File: config.mk
export PLATFORM = ihp-sg13g2
export DESIGN_NAME = hlsm_host_ctrl
export DESIGN_NICKNAME = d
export VERILOG_FILES = /design/src/rtl/hlsm_host_ctrl_pkg.sv /design/src/rtl/hlsm_host_ctrl_wdog.sv /design/src/rtl/hlsm_host_ctrl.sv
export SDC_FILE = /design/constraint.sdc
export NUM_CORES = 1
export LEC_CHECK = 0
export BUFFER_PORTS_ARGS = -buffer_cell sg13g2_buf_2
export CAP_MARGIN = 30
export CORE_ASPECT_RATIO = 0.75
export CORE_MARGIN = 17
export CORE_UTILIZATION = 32
export CTS_CLUSTER_SIZE = 4
export DETAILED_ROUTE_END_ITERATION = 10
export MAX_ROUTING_LAYER = Metal4
export SLEW_MARGIN = 30
export SYNTH_ARGS = -nofsm -noshare
export SYNTH_HDL_FRONTEND = slang
export SYNTH_SLANG_ARGS = --single-unit
File: constraint.sdc
create_clock -name Clk -period 1.3 [get_ports Clk]
set_input_delay 0.13 -clock Clk [delete_from_list [all_inputs] [get_ports Clk]]
set_output_delay 0.13 -clock Clk [all_outputs]
set_load 0.02 [all_outputs]
File: src/rtl/hlsm_host_ctrl_pkg.sv
// Shared definitions for the HLSM host controller: FSM state encoding,
// default operand width and the watchdog counter sizing helper.
package hlsm_host_ctrl_pkg;

    localparam int DATA_W_DEF = 32;

    typedef enum logic [1:0] {
        ST_IDLE   = 2'd0,
        ST_LAUNCH = 2'd1,
        ST_WAIT   = 2'd2,
        ST_HOLD   = 2'd3
    } state_e;

    function automatic int wdog_width(input int cycles);
        return $clog2(cycles + 1);
    endfunction

endpackage

File: src/rtl/hlsm_host_ctrl_wdog.sv
// Start-to-Done watchdog: counts cycles since Start and flags expiry once
// TIMEOUT_CYCLES cycles have elapsed; saturates so expiry stays asserted.
module hlsm_wdog
    import hlsm_host_ctrl_pkg::*;
#(
    parameter int TIMEOUT_CYCLES = 64
) (
    input  logic clk_i,
    input  logic rst_i,
    input  logic load_i,
    input  logic tick_i,
    output logic expire_o
);

    localparam int W = wdog_width(TIMEOUT_CYCLES);
    localparam logic [W-1:0] LIMIT = W'(TIMEOUT_CYCLES);

    logic [W-1:0] cnt_q;
    logic [W-1:0] cnt_d;

    // Load counts the Start cycle itself, so expiry lands exactly TIMEOUT_CYCLES after Start
    always_comb begin
        cnt_d = cnt_q;
        if (load_i) begin
            cnt_d = W'(1);
        end else if (tick_i && (cnt_q != LIMIT)) begin
            cnt_d = cnt_q + W'(1);
        end else begin
            cnt_d = cnt_q;
        end
    end

    // Counter register
    always_ff @(posedge clk_i) begin
        if (rst_i) begin
            cnt_q <= '0;
        end else begin
            cnt_q <= cnt_d;
        end
    end

    assign expire_o = (cnt_q == LIMIT);

endmodule

File: src/rtl/hlsm_host_ctrl.sv
// Initiator for the HLSM Start/Done protocol: takes operand triples, launches the
// datapath, waits for Done under a watchdog and returns the results on a valid/ready port.
module hlsm_host_ctrl
    import hlsm_host_ctrl_pkg::*;
#(
    parameter int DATA_W         = DATA_W_DEF,
    parameter int TIMEOUT_CYCLES = 64,
    parameter int CNT_W          = 16
) (
    input  logic                     Clk,
    input  logic                     Rst,
    input  logic                     in_valid,
    output logic                     in_ready,
    input  logic signed [DATA_W-1:0] in_a,
    input  logic signed [DATA_W-1:0] in_b,
    input  logic signed [DATA_W-1:0] in_c,
    output logic                     Start,
    output logic signed [DATA_W-1:0] a,
    output logic signed [DATA_W-1:0] b,
    output logic signed [DATA_W-1:0] c,
    input  logic                     Done,
    input  logic signed [DATA_W-1:0] z,
    input  logic signed [DATA_W-1:0] x,
    output logic                     res_valid,
    input  logic                     res_ready,
    output logic signed [DATA_W-1:0] res_z,
    output logic signed [DATA_W-1:0] res_x,
    output logic                     res_err,
    output logic                     spurious,
    output logic [CNT_W-1:0]         n_done,
    output logic [CNT_W-1:0]         n_tmo
);

    state_e state_q, state_d;

    logic                     start_q, start_d;
    logic                     in_ready_q, in_ready_d;
    logic                     res_valid_q, res_valid_d;
    logic signed [DATA_W-1:0] a_q, a_d, b_q, b_d, c_q, c_d;
    logic signed [DATA_W-1:0] res_z_q, res_z_d, res_x_q, res_x_d;
    logic                     res_err_q, res_err_d;
    logic                     spurious_q, spurious_d;
    logic [CNT_W-1:0]         n_done_q, n_done_d, n_tmo_q, n_tmo_d;

    logic expire_s;
    logic accept_s;
    logic done_ok_s;
    logic tmo_s;

    hlsm_wdog #(
        .TIMEOUT_CYCLES(TIMEOUT_CYCLES)
    ) u_wdog (
        .clk_i    (Clk),
        .rst_i    (Rst),
        .load_i   (state_q == ST_LAUNCH),
        .tick_i   (state_q == ST_WAIT),
        .expire_o (expire_s)
    );

    // Done outranks a simultaneous watchdog expiry
    assign accept_s  = (state_q == ST_IDLE) && in_valid && in_ready_q;
    assign done_ok_s = (state_q == ST_WAIT) && Done;
    assign tmo_s     = (state_q == ST_WAIT) && !Done && expire_s;

    // State register
    always_ff @(posedge Clk) begin
        if (Rst) begin
            state_q <= ST_IDLE;
        end else begin
            state_q <= state_d;
        end
    end

    // Next-state logic
    always_comb begin
        state_d = state_q;
        case (state_q)
            ST_IDLE: begin
                if (accept_s) begin
                    state_d = ST_LAUNCH;
                end else begin
                    state_d = ST_IDLE;
                end
            end
            ST_LAUNCH: state_d = ST_WAIT;
            ST_WAIT: begin
                if (done_ok_s || tmo_s) begin
                    state_d = ST_HOLD;
                end else begin
                    state_d = ST_WAIT;
                end
            end
            ST_HOLD: begin
                if (res_valid_q && res_ready) begin
                    state_d = ST_IDLE;
                end else begin
                    state_d = ST_HOLD;
                end
            end
            default: state_d = ST_IDLE;
        endcase
    end

    // Output/datapath next values; operands and results hold unless updated
    always_comb begin
        start_d     = accept_s;
        in_ready_d  = (state_d == ST_IDLE);
        res_valid_d = (state_d == ST_HOLD);
        a_d         = a_q;
        b_d         = b_q;
        c_d         = c_q;
        res_z_d     = res_z_q;
        res_x_d     = res_x_q;
        res_err_d   = res_err_q;
        n_done_d    = n_done_q;
        n_tmo_d     = n_tmo_q;
        spurious_d  = spurious_q | (Done && (state_q != ST_WAIT));
        if (accept_s) begin
            a_d = in_a;
            b_d = in_b;
            c_d = in_c;
        end else begin
            a_d = a_q;
            b_d = b_q;
            c_d = c_q;
        end
        if (done_ok_s) begin
            res_z_d   = z;
            res_x_d   = x;
            res_err_d = 1'b0;
            n_done_d  = n_done_q + CNT_W'(1);
        end else if (tmo_s) begin
            res_z_d   = '0;
            res_x_d   = '0;
            res_err_d = 1'b1;
            n_tmo_d   = n_tmo_q + CNT_W'(1);
        end else begin
            res_z_d   = res_z_q;
            res_x_d   = res_x_q;
            res_err_d = res_err_q;
        end
    end

    // Output and datapath registers
    always_ff @(posedge Clk) begin
        if (Rst) begin
            start_q     <= 1'b0;
            in_ready_q  <= 1'b0;
            res_valid_q <= 1'b0;
            a_q         <= '0;
            b_q         <= '0;
            c_q         <= '0;
            res_z_q     <= '0;
            res_x_q     <= '0;
            res_err_q   <= 1'b0;
            spurious_q  <= 1'b0;
            n_done_q    <= '0;
            n_tmo_q     <= '0;
        end else begin
            start_q     <= start_d;
            in_ready_q  <= in_ready_d;
            res_valid_q <= res_valid_d;
            a_q         <= a_d;
            b_q         <= b_d;
            c_q         <= c_d;
            res_z_q     <= res_z_d;
            res_x_q     <= res_x_d;
            res_err_q   <= res_err_d;
            spurious_q  <= spurious_d;
            n_done_q    <= n_done_d;
            n_tmo_q     <= n_tmo_d;
        end
    end

    assign in_ready  = in_ready_q;
    assign Start     = start_q;
    assign a         = a_q;
    assign b         = b_q;
    assign c         = c_q;
    assign res_valid = res_valid_q;
    assign res_z     = res_z_q;
    assign res_x     = res_x_q;
    assign res_err   = res_err_q;
    assign spurious  = spurious_q;
    assign n_done    = n_done_q;
    assign n_tmo     = n_tmo_q;

endmodule
# Word-level counts from Yosys, hierarchy flattened
# Cells that the tools add are included.
# Widths: inputs -> output; s select.
[classes]
bitwise = 2
eq_ne = 7
n_addsub = 3
reduce_logical = 17
muxes = 9
[ops]
columns = ["op", "n"]
rows = [
  ["$mux 32", 3],
  ["$add 16x1->16 const B", 2],
  ["$logic_and 1x1->1", 8],
  ["$pmux 2 s4", 1],
  ["$add 7x1->7 const B", 1],
  ["$eq 7x7->1 const B", 1],
  ["$ne 7x7->1 const B", 1],
  ["$eq 2x2->1 const B", 3],
  ["$logic_not 2->1", 2],
  ["$mux 1", 4],
  ["$reduce_bool 2->1", 2],
  ["$reduce_or 2->1", 2],
  ["$eq 2x1->1 const B", 1],
  ["$mux 2", 1],
  ["$ne 2x2->1 const B", 1],
  ["$reduce_and 2->1", 1],
  ["$logic_not 1->1", 1],
  ["$logic_or 1x1->1", 1],
  ["$not 1->1", 1],
  ["$or 1x1->1", 1],
]
[totals]
output_inout_bits = 197
ff_bits = 206
in_bits = 165
elab_cells = 53

# Depth between registers and ports, before layout
# Gate-level depths: netlist of the first run.
[depth]
ltp_word = 7
mapped_depth = 8
mapped_depth_nobuf = 4

# Cells and area by module
# Synthesis of the first run repeated with hierarchy kept, for this count alone.
[hier_totals]
cells_unflattened = 893
hier_area_um2 = 16214.7
[by_module_without_submodules]
columns = ["module", "seq_area_each_um2", "instances", "area_each_um2", "cells_per_inst"]
rows = [
  ["hlsm_host_ctrl", 9748.8, 1, 15537.9, 853],
  ["hlsm_wdog", 342.9, 1, 676.8, 40],
]

# Worst setup path after synthesis of the first run
# No wires, ideal clock.
[synth_path]
path_kind = "flip-flop to flip-flop"
start = "register n_tmo_q[0] (netlist: n_tmo[0])"
end = "register n_tmo_q[13] (netlist: n_tmo[13])"
n_path_buf = 1
setup_slack_ns = 0.107
setup_ns = 0.122
period_less_slack_ns = 1.193
arrival_ns = 1.072
path_stages_with_launch = 6
required_time_ns = 1.178
cell_sequence = "dfrbpq_1 nand3_1 or4_1 buf_4 nor4_1 mux2_1"
[synth_between]
elab_chain_len = 1
[synth_rtl]
columns = ["element", "line", "text"]
rows = [
  ["start: declaration", "hlsm_host_ctrl.sv:43", "logic [CNT_W-1:0] n_done_q, n_done_d, n_tmo_q, n_tmo_d;"],
  ["start signal: assignment", "hlsm_host_ctrl.sv:171", "n_tmo_q <= n_tmo_d;"],
  ["$add 16x1->16", "hlsm_host_ctrl.sv:136", "n_tmo_d = n_tmo_q + CNT_W'(1);"],
]
# Every way passes these cells.
# A chain may end at the register's enable or synchronous reset.

# Worst setup path after layout of the first run
[layout_path]
start = "register u_wdog.cnt_q[3]"
end = "register n_tmo_q[14] (netlist: n_tmo[14])"
[layout_between]
elab_chain_len = 3
[layout_rtl]
columns = ["element", "line", "text"]
rows = [
  ["start: declaration", "hlsm_host_ctrl_wdog.sv:18", "logic [W-1:0] cnt_q;"],
  ["start signal: assignment", "hlsm_host_ctrl_wdog.sv:38", "cnt_q <= cnt_d;"],
  ["$eq 7x7->1", "hlsm_host_ctrl_wdog.sv:42", "assign expire_o = (cnt_q == LIMIT);"],
  ["$logic_and 1x1->1", "hlsm_host_ctrl.sv:63", "assign tmo_s = (state_q == ST_WAIT) && !Done && expire_s;"],
  ["$reduce_and 2->1 (no source line)", "-", ""],
]
# Every way passes these cells.

==> results of run 1 <==
[sequential cells by signal (all words and copies together) (netlist names), 2 cells and up]
register and flops:
n_tmo 16, state_q 2, c 32, res_z 32, a 32, res_x 32, u_wdog.cnt_q 7, n_done 16
b 32
[stage by stage]
step	hold slack, ns	std cells
global route	0.0166	1813
global placement	0.280	1581
floorplan	0.226	1168
CTS	0.0189	1808
finish	0.0452	1813
detailed placement	0.283	1581
[worst min-delay path: stages]
cell,delay (ns)
buf_2,0.09
a21oi_1,0.08
nor2_1,0.03
[layout by cell type, fill, tap and decap left out, types with 7 or more instances in the layout]
master,count
nor2_1,33
dfrbpq_1,204
nor2b_1,12
buf_8,19
buf_2,382
and2_1,7
a21oi_1,114
inv_1,13
buf_1,96
or3_1,10
nor3_1,8
buf_16,56
nand4_1,7
nand3_1,15
dlygate4sd3_1,161
mux2_1,15
nand2_1,333
xor2_1,7
o21ai_1,77
tiehi,206
[cell type report]
type / instances / area share, %
flip-flops and latches: 206 / 37.0
repair buffers: 653 / 26.0
multi-input cells: 669 / 21.2
inverters: 13 / 0.259
clock inverters: 1 / 0.0266
tie cells: 206 / 5.48
clock buffers: 65 / 10.1
[repair_timing]
item | CTS | global route
setup buffers | 0 | 5
endpoints found under the hold margin | 161 | 0
endpoints found under the setup margin | 0 | 64
gates resized for setup | 0 | 13
hold buffers | 161 | 0
[path summary, 6_finish.rpt]
check / endpoint / start
worst max-delay path: n_tmo[14] / u_wdog.cnt_q[3]
worst min-delay path: spurious / Done
worst max register to register: n_tmo[14] / u_wdog.cnt_q[3]
worst min register to register: res_x[11] / res_x[11]
[routing by layer]
metal   global-route usage, %  part of all wire (%)  up-vias
Metal5                      -                     0        -
Metal4                  0.439                   4.7        0
Metal2                   23.2                    56     4197
Metal1                      -                     -     4834
Metal3                   12.5                    39      239
[power by group]
group	total, mW	switching, mW	internal (mW)
sequential	9.02	0.0890	8.93
clock	9.26	2.56	6.70
combinational	1.44	0.729	0.707
[logic make-up after synthesis]
family                 after synthesis  share of synthesized area, %
AND/OR/NAND/NOR                    450                          21.3
flip-flops                         206                          60.6
AO/OA/AOI/OAI                      193                          10.6
buffers and inverters               87                          4.89
multiplexers                        15                          1.63
XOR/XNOR                            11                         0.959
other                                1                        0.0436
==> results_dict.tcl, run 1 <==
set metrics [dict create \
    grt_max_degree 9 \
    fillers 2773 \
    n_antenna_cell 0 \
    cts.sinks 206 \
    cp.depth 6 \
    metal2_length_um 26300 \
    nNetsFinal 1975 \
    placed_cell_area_mm2 0.0218 \
    coreArea_mm2 0.0507 \
    path_class "reg2reg" \
    cts_made_buffers 61 \
    drt_iter0_markers 809 \
    hold_class "in2reg" \
    max_slew_margin_pct 90.2 \
    worstSetupStartpointType "register" \
    antenna_found_initial 0 \
    htree_levels 3 \
    clkTransAtPathRegs_ns 0.02 \
    r2r_setup_slack_ns 0.07 \
    p_total_mw 19.7 \
    dr_total_vias 9270 \
    setup_viol 0 \
    dr.pass1.iters 5 \
    endpoint_kind "register" \
    drv_fanout 0 \
    required_ns 1.51 \
    tightest_slew_ns 0.246 \
    critical_path.top_delay_family "simple AND/OR/NAND/NOR gates" \
    cp_num_buf_inv 2 \
    peakVddDrop_uv 13300 \
    clockBufferDepth 3 \
    hold_viol_final 0 \
    io_pins 362 \
    power_density_mw_per_mm2 723 \
    avgSynthCellArea_um2 17.3 \
    post-synth-top-count-cell "nand2_1" \
    synthTopCellsByArea "dfrbpq_1 (61%), nand2_1 (15%), a21oi_1 (6.2%)" \
    grt_pass1_wl_um 70500 \
    synth_top_cell_by_area "dfrbpq_1" \
    critPathArrivalTime_ns 1.44 \
    finalClockSkew_ns 0.00642 \
    reg2reg_depth 6 \
    die_area_mm2 0.0689 \
    seq_area_frac_synth_pct 60.6 \
    multi_input_area_mm2 0.00577 \
    initial_core_util_pct 32.8 \
    fin_area_mm2 0.0273 \
    run_status "finished clean" \
    grtUsageTotal_pct 12.1 \
    gp_congestion 0.711 \
    maxCapViolCount 0 \
    leakage_nw 1690 \
    fin_crit_sh_pct 94.9 \
    netlist_area_mm2 0.0167 \
    crit_fanout 8 \
    cts_root_buf "buf_8" \
    antenna_left 0 \
    fin_tns_setup_ns 0 \
    setup_slack_ns 0.0667 \
    cpMaxStageDelayCell "dfrbpq_1" \
    fin_util_pct 53.8 \
    seqCellArea_mm2 0.0101 \
    yosys_warnings 1 \
    cts_tree "done" \
    synth_top_area_share_pct 60.6 \
    io_buffers 361 \
    viasPerCell 5.11 \
    dr_wl_metal4_um 2190 \
    grt_pass1_vias 9610 \
    n_tap_cell 0 \
    area_growth_pct 63.8 \
    path_cells "nor4_2, nand4_1, buf_4, buf_2, nor4_1, mux2_1" \
    die_h_um 232 \
    fin_crit_ns 1.23 \
    ys_ff_latch 206 \
    drc 0 \
    ys.flop_type "dfrbpq_1" \
    min_path_cells 3 \
    die_w_um 297 \
    drive_gt1_share_pct 26.0 \
    wl_per_cell_um 25.9 \
    grt_remaining_overflow 0 \
    wirelength_um 47000 \
    synth_cell_types 31 \
    metal3_length_um 18500 \
    synthTopCellsByCount "nand2_1 (333), dfrbpq_1 (206), a21oi_1 (114), o21ai_1 (77), nor2_1 (34)" \
    slew_viol_final 0 \
    cpPeakStageDelay_ns 0.20 \
    insertion_delay_ns 0.33 \
    place_hpwl_um 34600 \
    max_freq_mhz 811 \
    dp_slack_ns 0.0556 \
    num_rows 51 \
    grt_setup_unrepaired "yes" \
    syn_inst 963 \
]
Note: power is estimated with default switching activity, not from simulation.
==> run 2: changes to the inputs <==
--- a/config.mk
+++ b/config.mk
@@ -13,6 +13,7 @@
 export CTS_CLUSTER_SIZE = 4
 export DETAILED_ROUTE_END_ITERATION = 10
 export MAX_ROUTING_LAYER = Metal4
+export PLACE_DENSITY_LB_ADDON = 0.2
 export SLEW_MARGIN = 30
 export SYNTH_ARGS = -nofsm -noshare
 export SYNTH_HDL_FRONTEND = slang
==> run 2 against run 1 <==
  * Power shrank 0.13%
  * Worst hold slack better by 0.0013 ns
  * Clock power hardly changed
  * Critical path type unchanged
  * Largest cell class unchanged
  * Highest routed layer unchanged
==> results_dict.tcl, run 2 (synthesis results as in run 1) <==
set metrics [dict create \
    leakage_nw 1690 \
    coreArea_mm2 0.0507 \
    critPathArrivalTime_ns 1.45 \
    crit_end "n_tmo[15]" \
    io_buffers 361 \
    cts_made_buffers 61 \
    die_w_um 297 \
    grt_max_degree 9 \
    reg2reg_depth 6 \
    die_area_mm2 0.0689 \
    slew_viol_final 0 \
    highest_layer "Metal4" \
    grt_pass1_vias 9370 \
    n_antenna_cell 0 \
    power_density_mw_per_mm2 721 \
    metal2_length_um 25500 \
    max_freq_mhz 808 \
    fin_crit_sh_pct 95.2 \
    timing.rr.start "u_wdog.cnt_q[3]" \
    fin_area_mm2 0.0273 \
    max_slew_margin_pct 90.0 \
    placed_cell_area_mm2 0.0218 \
    fillers 2791 \
    crit_fanout 7 \
    nNetsFinal 1971 \
    peakVddDrop_uv 25600 \
    viasPerCell 4.95 \
    cts_tree "done" \
    wl_per_cell_um 24.6 \
    n_tap_cell 0 \
    path_class "reg2reg" \
    finalClockSkew_ns 0.00630 \
    endpoint_kind "register" \
    cts.sinks 206 \
    cts_root_buf "buf_8" \
    antenna_found_initial 0 \
    grt_setup_unrepaired "no" \
    critPathLaunch "u_wdog.cnt_q[3]" \
    metal3_length_um 18200 \
    htree_levels 3 \
    fin_util_pct 53.8 \
    layout_commonest_cell "buf_2" \
    grt_pass1_wl_um 66600 \
    wirelength_um 44400 \
    num_rows 51 \
    r2r_setup_slack_ns 0.06 \
    grtUsageTotal_pct 11.3 \
    insertion_delay_ns 0.33 \
    drv_fanout 0 \
    dr.pass1.iters 4 \
    gp_congestion 0.667 \
    multi_input_area_mm2 0.00579 \
    required_ns 1.51 \
    run_status "finished clean" \
    clockBufferDepth 3 \
    clkTransAtPathRegs_ns 0.02 \
    hold_class "in2reg" \
    area_growth_pct 64.0 \
    hold_viol_final 0 \
    tightest_slew_ns 0.250 \
    drt_iter0_markers 493 \
    worstSetupStartpointType "register" \
    place_hpwl_um 33700 \
    setup_viol 0 \
    fin_crit_ns 1.24 \
    die_h_um 232 \
    dr_wl_metal4_um 669 \
    drc 0 \
    io_pins 362 \
    maxCapViolCount 0 \
    grt_remaining_overflow 0 \
    initial_core_util_pct 32.8 \
    fin_tns_setup_ns 0 \
    seqCellArea_mm2 0.0101 \
    layout_common_cells "buf_2 (386), nand2_1 (333), dfrbpq_1 (206), tiehi (206), dlygate4sd3_1 (160)" \
    rr_endpoint "n_tmo[15]" \
    drive_gt1_share_pct 26.4 \
    dr_total_vias 8962 \
    antenna_left 0 \
    p_total_mw 19.7 \
]
-- run 2: cell count changes in the layout (fill, tap and decap cells not counted), sizes merged --
cell,previous run,this run
buf,557,554
dlygate4sd3,161,160
-- run 2: area by class of cell --
cell class	count	area share [%]
tie cells	206	5.48
clock inverters	1	0.0266
clock buffers	65	10.1
multi-input cells	669	21.2
inverters	13	0.259
flip-flops and latches	206	37.0
repair buffers	649	26.0
-- run 2: what timing repair did --
action | CTS | global route
setup buffers | 0 | 2
hold endpoints to repair | 160 | 0
setup endpoints to repair | 16 | 19
hold buffers | 160 | 0
pin swaps | 0 | 1
gates resized for setup | 5 | 6
-- run 2: worst min path at each step --
| stage | from | end | slack (ns) | cells after the start |
|---|---|---|---|---|
| floorplan | x[0] | res_x[0] | 0.23 | 2 |
| global placement | res_z[23] | res_z[23] | 0.28 | 2 |
| detailed placement | a[31] | a[31] | 0.28 | 2 |
| CTS | Done | spurious | 0.03 | 3 |
| global route | Done | spurious | 0.04 | 3 |
| finish | Done | spurious | 0.05 | 3 |
-- run 2: critical path, cell delays in order, from the launching register on --
cell and delay [ns]:
dfrbpq_1 0.20, nor4_2 0.15, nand4_1 0.11, buf_4 0.13
buf_2 0.11, nor4_1 0.21, mux2_1 0.21
-- run 2: through the flow --
stage	instances	hold slack (ns)	worst slack, ns
final	1809	0.0465	0.0619
after global routing	1809	0.0409	0.0000779
after CTS	1807	0.0256	0.0371
after detailed placement	1582	0.285	-0.226
after global placement	1579	0.282	0.0477
after floorplan	1168	0.226	0.107
-- run 2: metal layers --
metal   vias up  global-route usage (%)
Metal4        0                   0.124
Metal3      107                    12.5
Metal5        -                       -
Metal2     4033                    21.0
Metal1     4822                       -
-- run 2: where the power goes --
part,switching [mW],total [mW],internal (mW)
Clock,2.54,9.25,6.70
Sequential,0.0839,9.01,8.93
Combinational,0.720,1.43,0.712
Total,3.35,19.7,16.3
==> run 3: changes to the inputs <==
--- a/config.mk
+++ b/config.mk
@@ -10,6 +10,7 @@
 export CORE_ASPECT_RATIO = 0.75
 export CORE_MARGIN = 17
 export CORE_UTILIZATION = 32
+export CTS_BUF_LIST = sg13g2_buf_8
 export CTS_CLUSTER_SIZE = 4
 export DETAILED_ROUTE_END_ITERATION = 10
 export MAX_ROUTING_LAYER = Metal4
==> run 3 against run 2 <==
  * Cell count about the same
  * Register-to-register slack better by 0.02 ns
  * Power shrank 18%
  * Clock power fell by 39%
  * Combinational power about the same
  * Flip-flop and latch count is the same
==> results_dict.tcl, run 3 (synthesis results as in run 1) <==
set metrics [dict create \
    finalClockSkew_ns 0.00879 \
    max_freq_mhz 818 \
    p_total_mw 16.1 \
    clkTransAtPathRegs_ns 0.03 \
    grt_pass1_vias 9320 \
    max_slew_margin_pct 89.7 \
    drv_fanout 0 \
    insertion_delay_ns 0.30 \
    die_w_um 297 \
    area_growth_pct 56.2 \
    rr_endpoint "n_tmo[13]" \
    min_path_cells 3 \
    layout_commonest_cell "buf_2" \
    setup_viol 0 \
    grt_setup_unrepaired "no" \
    drt_iter0_markers 502 \
    io_pins 362 \
    drive_gt1_share_pct 26.3 \
    crit_fanout 7 \
    timing.rr.start "u_wdog.cnt_q[3]" \
    slew_viol_final 0 \
    clockBufferDepth 3 \
    cts_root_buf "buf_8" \
    r2r_setup_slack_ns 0.08 \
    die_area_mm2 0.0689 \
    path_class "reg2reg" \
    holdPathEnd "a[22]" \
    tightest_slew_ns 0.257 \
    gp_congestion 0.667 \
    dp_slack_ns -0.226 \
    run_status "finished clean" \
    path_cells "nor4_2, nand4_1, buf_4, buf_2, nor4_1, mux2_1" \
    dp.cells 1582 \
    fillers 2924 \
    peakVddDrop_uv 18300 \
    cts_made_buffers 61 \
    wl_per_cell_um 24.6 \
    grt_remaining_overflow 0 \
    drc 0 \
    antenna_found_initial 0 \
    place_hpwl_um 33700 \
    maxCapViolCount 0 \
    critPathArrivalTime_ns 1.40 \
    grt_pass1_wl_um 66600 \
    fin_crit_ns 1.22 \
    multi_input_area_mm2 0.00577 \
    wirelength_um 44400 \
    layout_common_cells "buf_2 (386), nand2_1 (333), tiehi (206)" \
    antenna_left 0 \
    min-delay-start "in_a[22]" \
    viasPerCell 4.96 \
    fin_cells 1808 \
    cts.sinks 206 \
    fin_crit_sh_pct 94.0 \
    reg2reg_depth 6 \
    n_antenna_cell 0 \
    hold_viol_final 0 \
    coreArea_mm2 0.0507 \
    initial_core_util_pct 32.8 \
    cpMaxStageDelayCell "nor4_1" \
    nNetsFinal 1970 \
    endpoint_kind "register" \
    die_h_um 232 \
    seqCellArea_mm2 0.0101 \
    setup_slack_ns 0.0782 \
    cts_tree "done" \
    cpPeakStageDelay_ns 0.22 \
    io_buffers 361 \
    worstSetupStartpointType "register" \
    dr_total_vias 8969 \
    htree_levels 3 \
    required_ns 1.48 \
    leakage_nw 1720 \
    power_density_mw_per_mm2 618 \
    n_tap_cell 0 \
    grtUsageTotal_pct 11.3 \
    dr.pass1.iters 4 \
    hold_class "in2reg" \
    num_rows 51 \
    grt_max_degree 9 \
]
## run 3: cell count changes in the layout (fill, tap and decap cells not counted), sizes merged
cell	delta
buf	+5
dlygate4sd3	-6
## run 3: repair_timing
item                                    4_1_cts  5_1_grt
endpoints found under the hold margin       151        3
hold buffers                                151        3
endpoints found under the setup margin       16       21
resized for setup                             5        5
pin swaps                                     0        2
setup buffers                                 0        7
## run 3: final cells by class
| cell class | instances | area share, % |
|---|---|---|
| clock buffer | 65 | 5.90 |
| clock inverter | 1 | 0.0279 |
| timing repair buffer | 648 | 27.0 |
| tie | 206 | 5.75 |
| multi-input combinational | 669 | 22.2 |
| sequential | 206 | 38.8 |
| inverter | 13 | 0.272 |
## run 3: how the worst max path moves through the flow
stage	start	depth (start not counted)	slack [ns]	endpoint
floorplan	n_tmo[0]	5	0.11	n_tmo[13]
global placement	u_wdog.cnt_q[3]	6	0.05	n_tmo[8]
detailed placement	u_wdog.cnt_q[3]	9	-0.23	res_x[19]
CTS	u_wdog.cnt_q[3]	6	0.02	n_tmo[8]
global route	state_q[1]	8	0.001	res_x[22]
finish	u_wdog.cnt_q[3]	6	0.08	n_tmo[13]
## run 3: worst max-delay path: cells and delay by family, from the launching register on
| family | cells | cell delay (ns) |
|---|---|---|
| buf+inv | 2 | 0.23 |
| simple gates | 3 | 0.47 |
| flops | 1 | 0.19 |
| mux | 1 | 0.21 |
## run 3: report_power, final
part | total, mW | internal (mW) | switching [mW]
combinational | 1.42 | 0.702 | 0.715
sequential | 9.00 | 8.92 | 0.0842
clock | 5.65 | 3.65 | 2.00
## run 3: metal layers
| layer | wire [um] | part of all wire (%) | global-route usage, % |
|---|---|---|---|
| Metal2 | 25500 | 57 | 21.2 |
| Metal3 | 18100 | 41 | 12.4 |
| Metal4 | 776 | 1.7 | 0.0742 |
| Metal5 | 0 | 0 | - |
## run 3: stage by stage
stage / util (%) / area (um2) / hold slack, ns / setup TNS, ns
floorplan: - / 18100 / 0.226 / 0
global placement: 43.0 / 21800 / 0.282 / 0
detailed placement: 43.1 / 21800 / 0.285 / -3.37
CTS: 51.0 / 25900 / 0.0000766 / 0
global route: 51.3 / 26000 / 0.00301 / 0
finish: 51.3 / 26000 / 0.0233 / 0
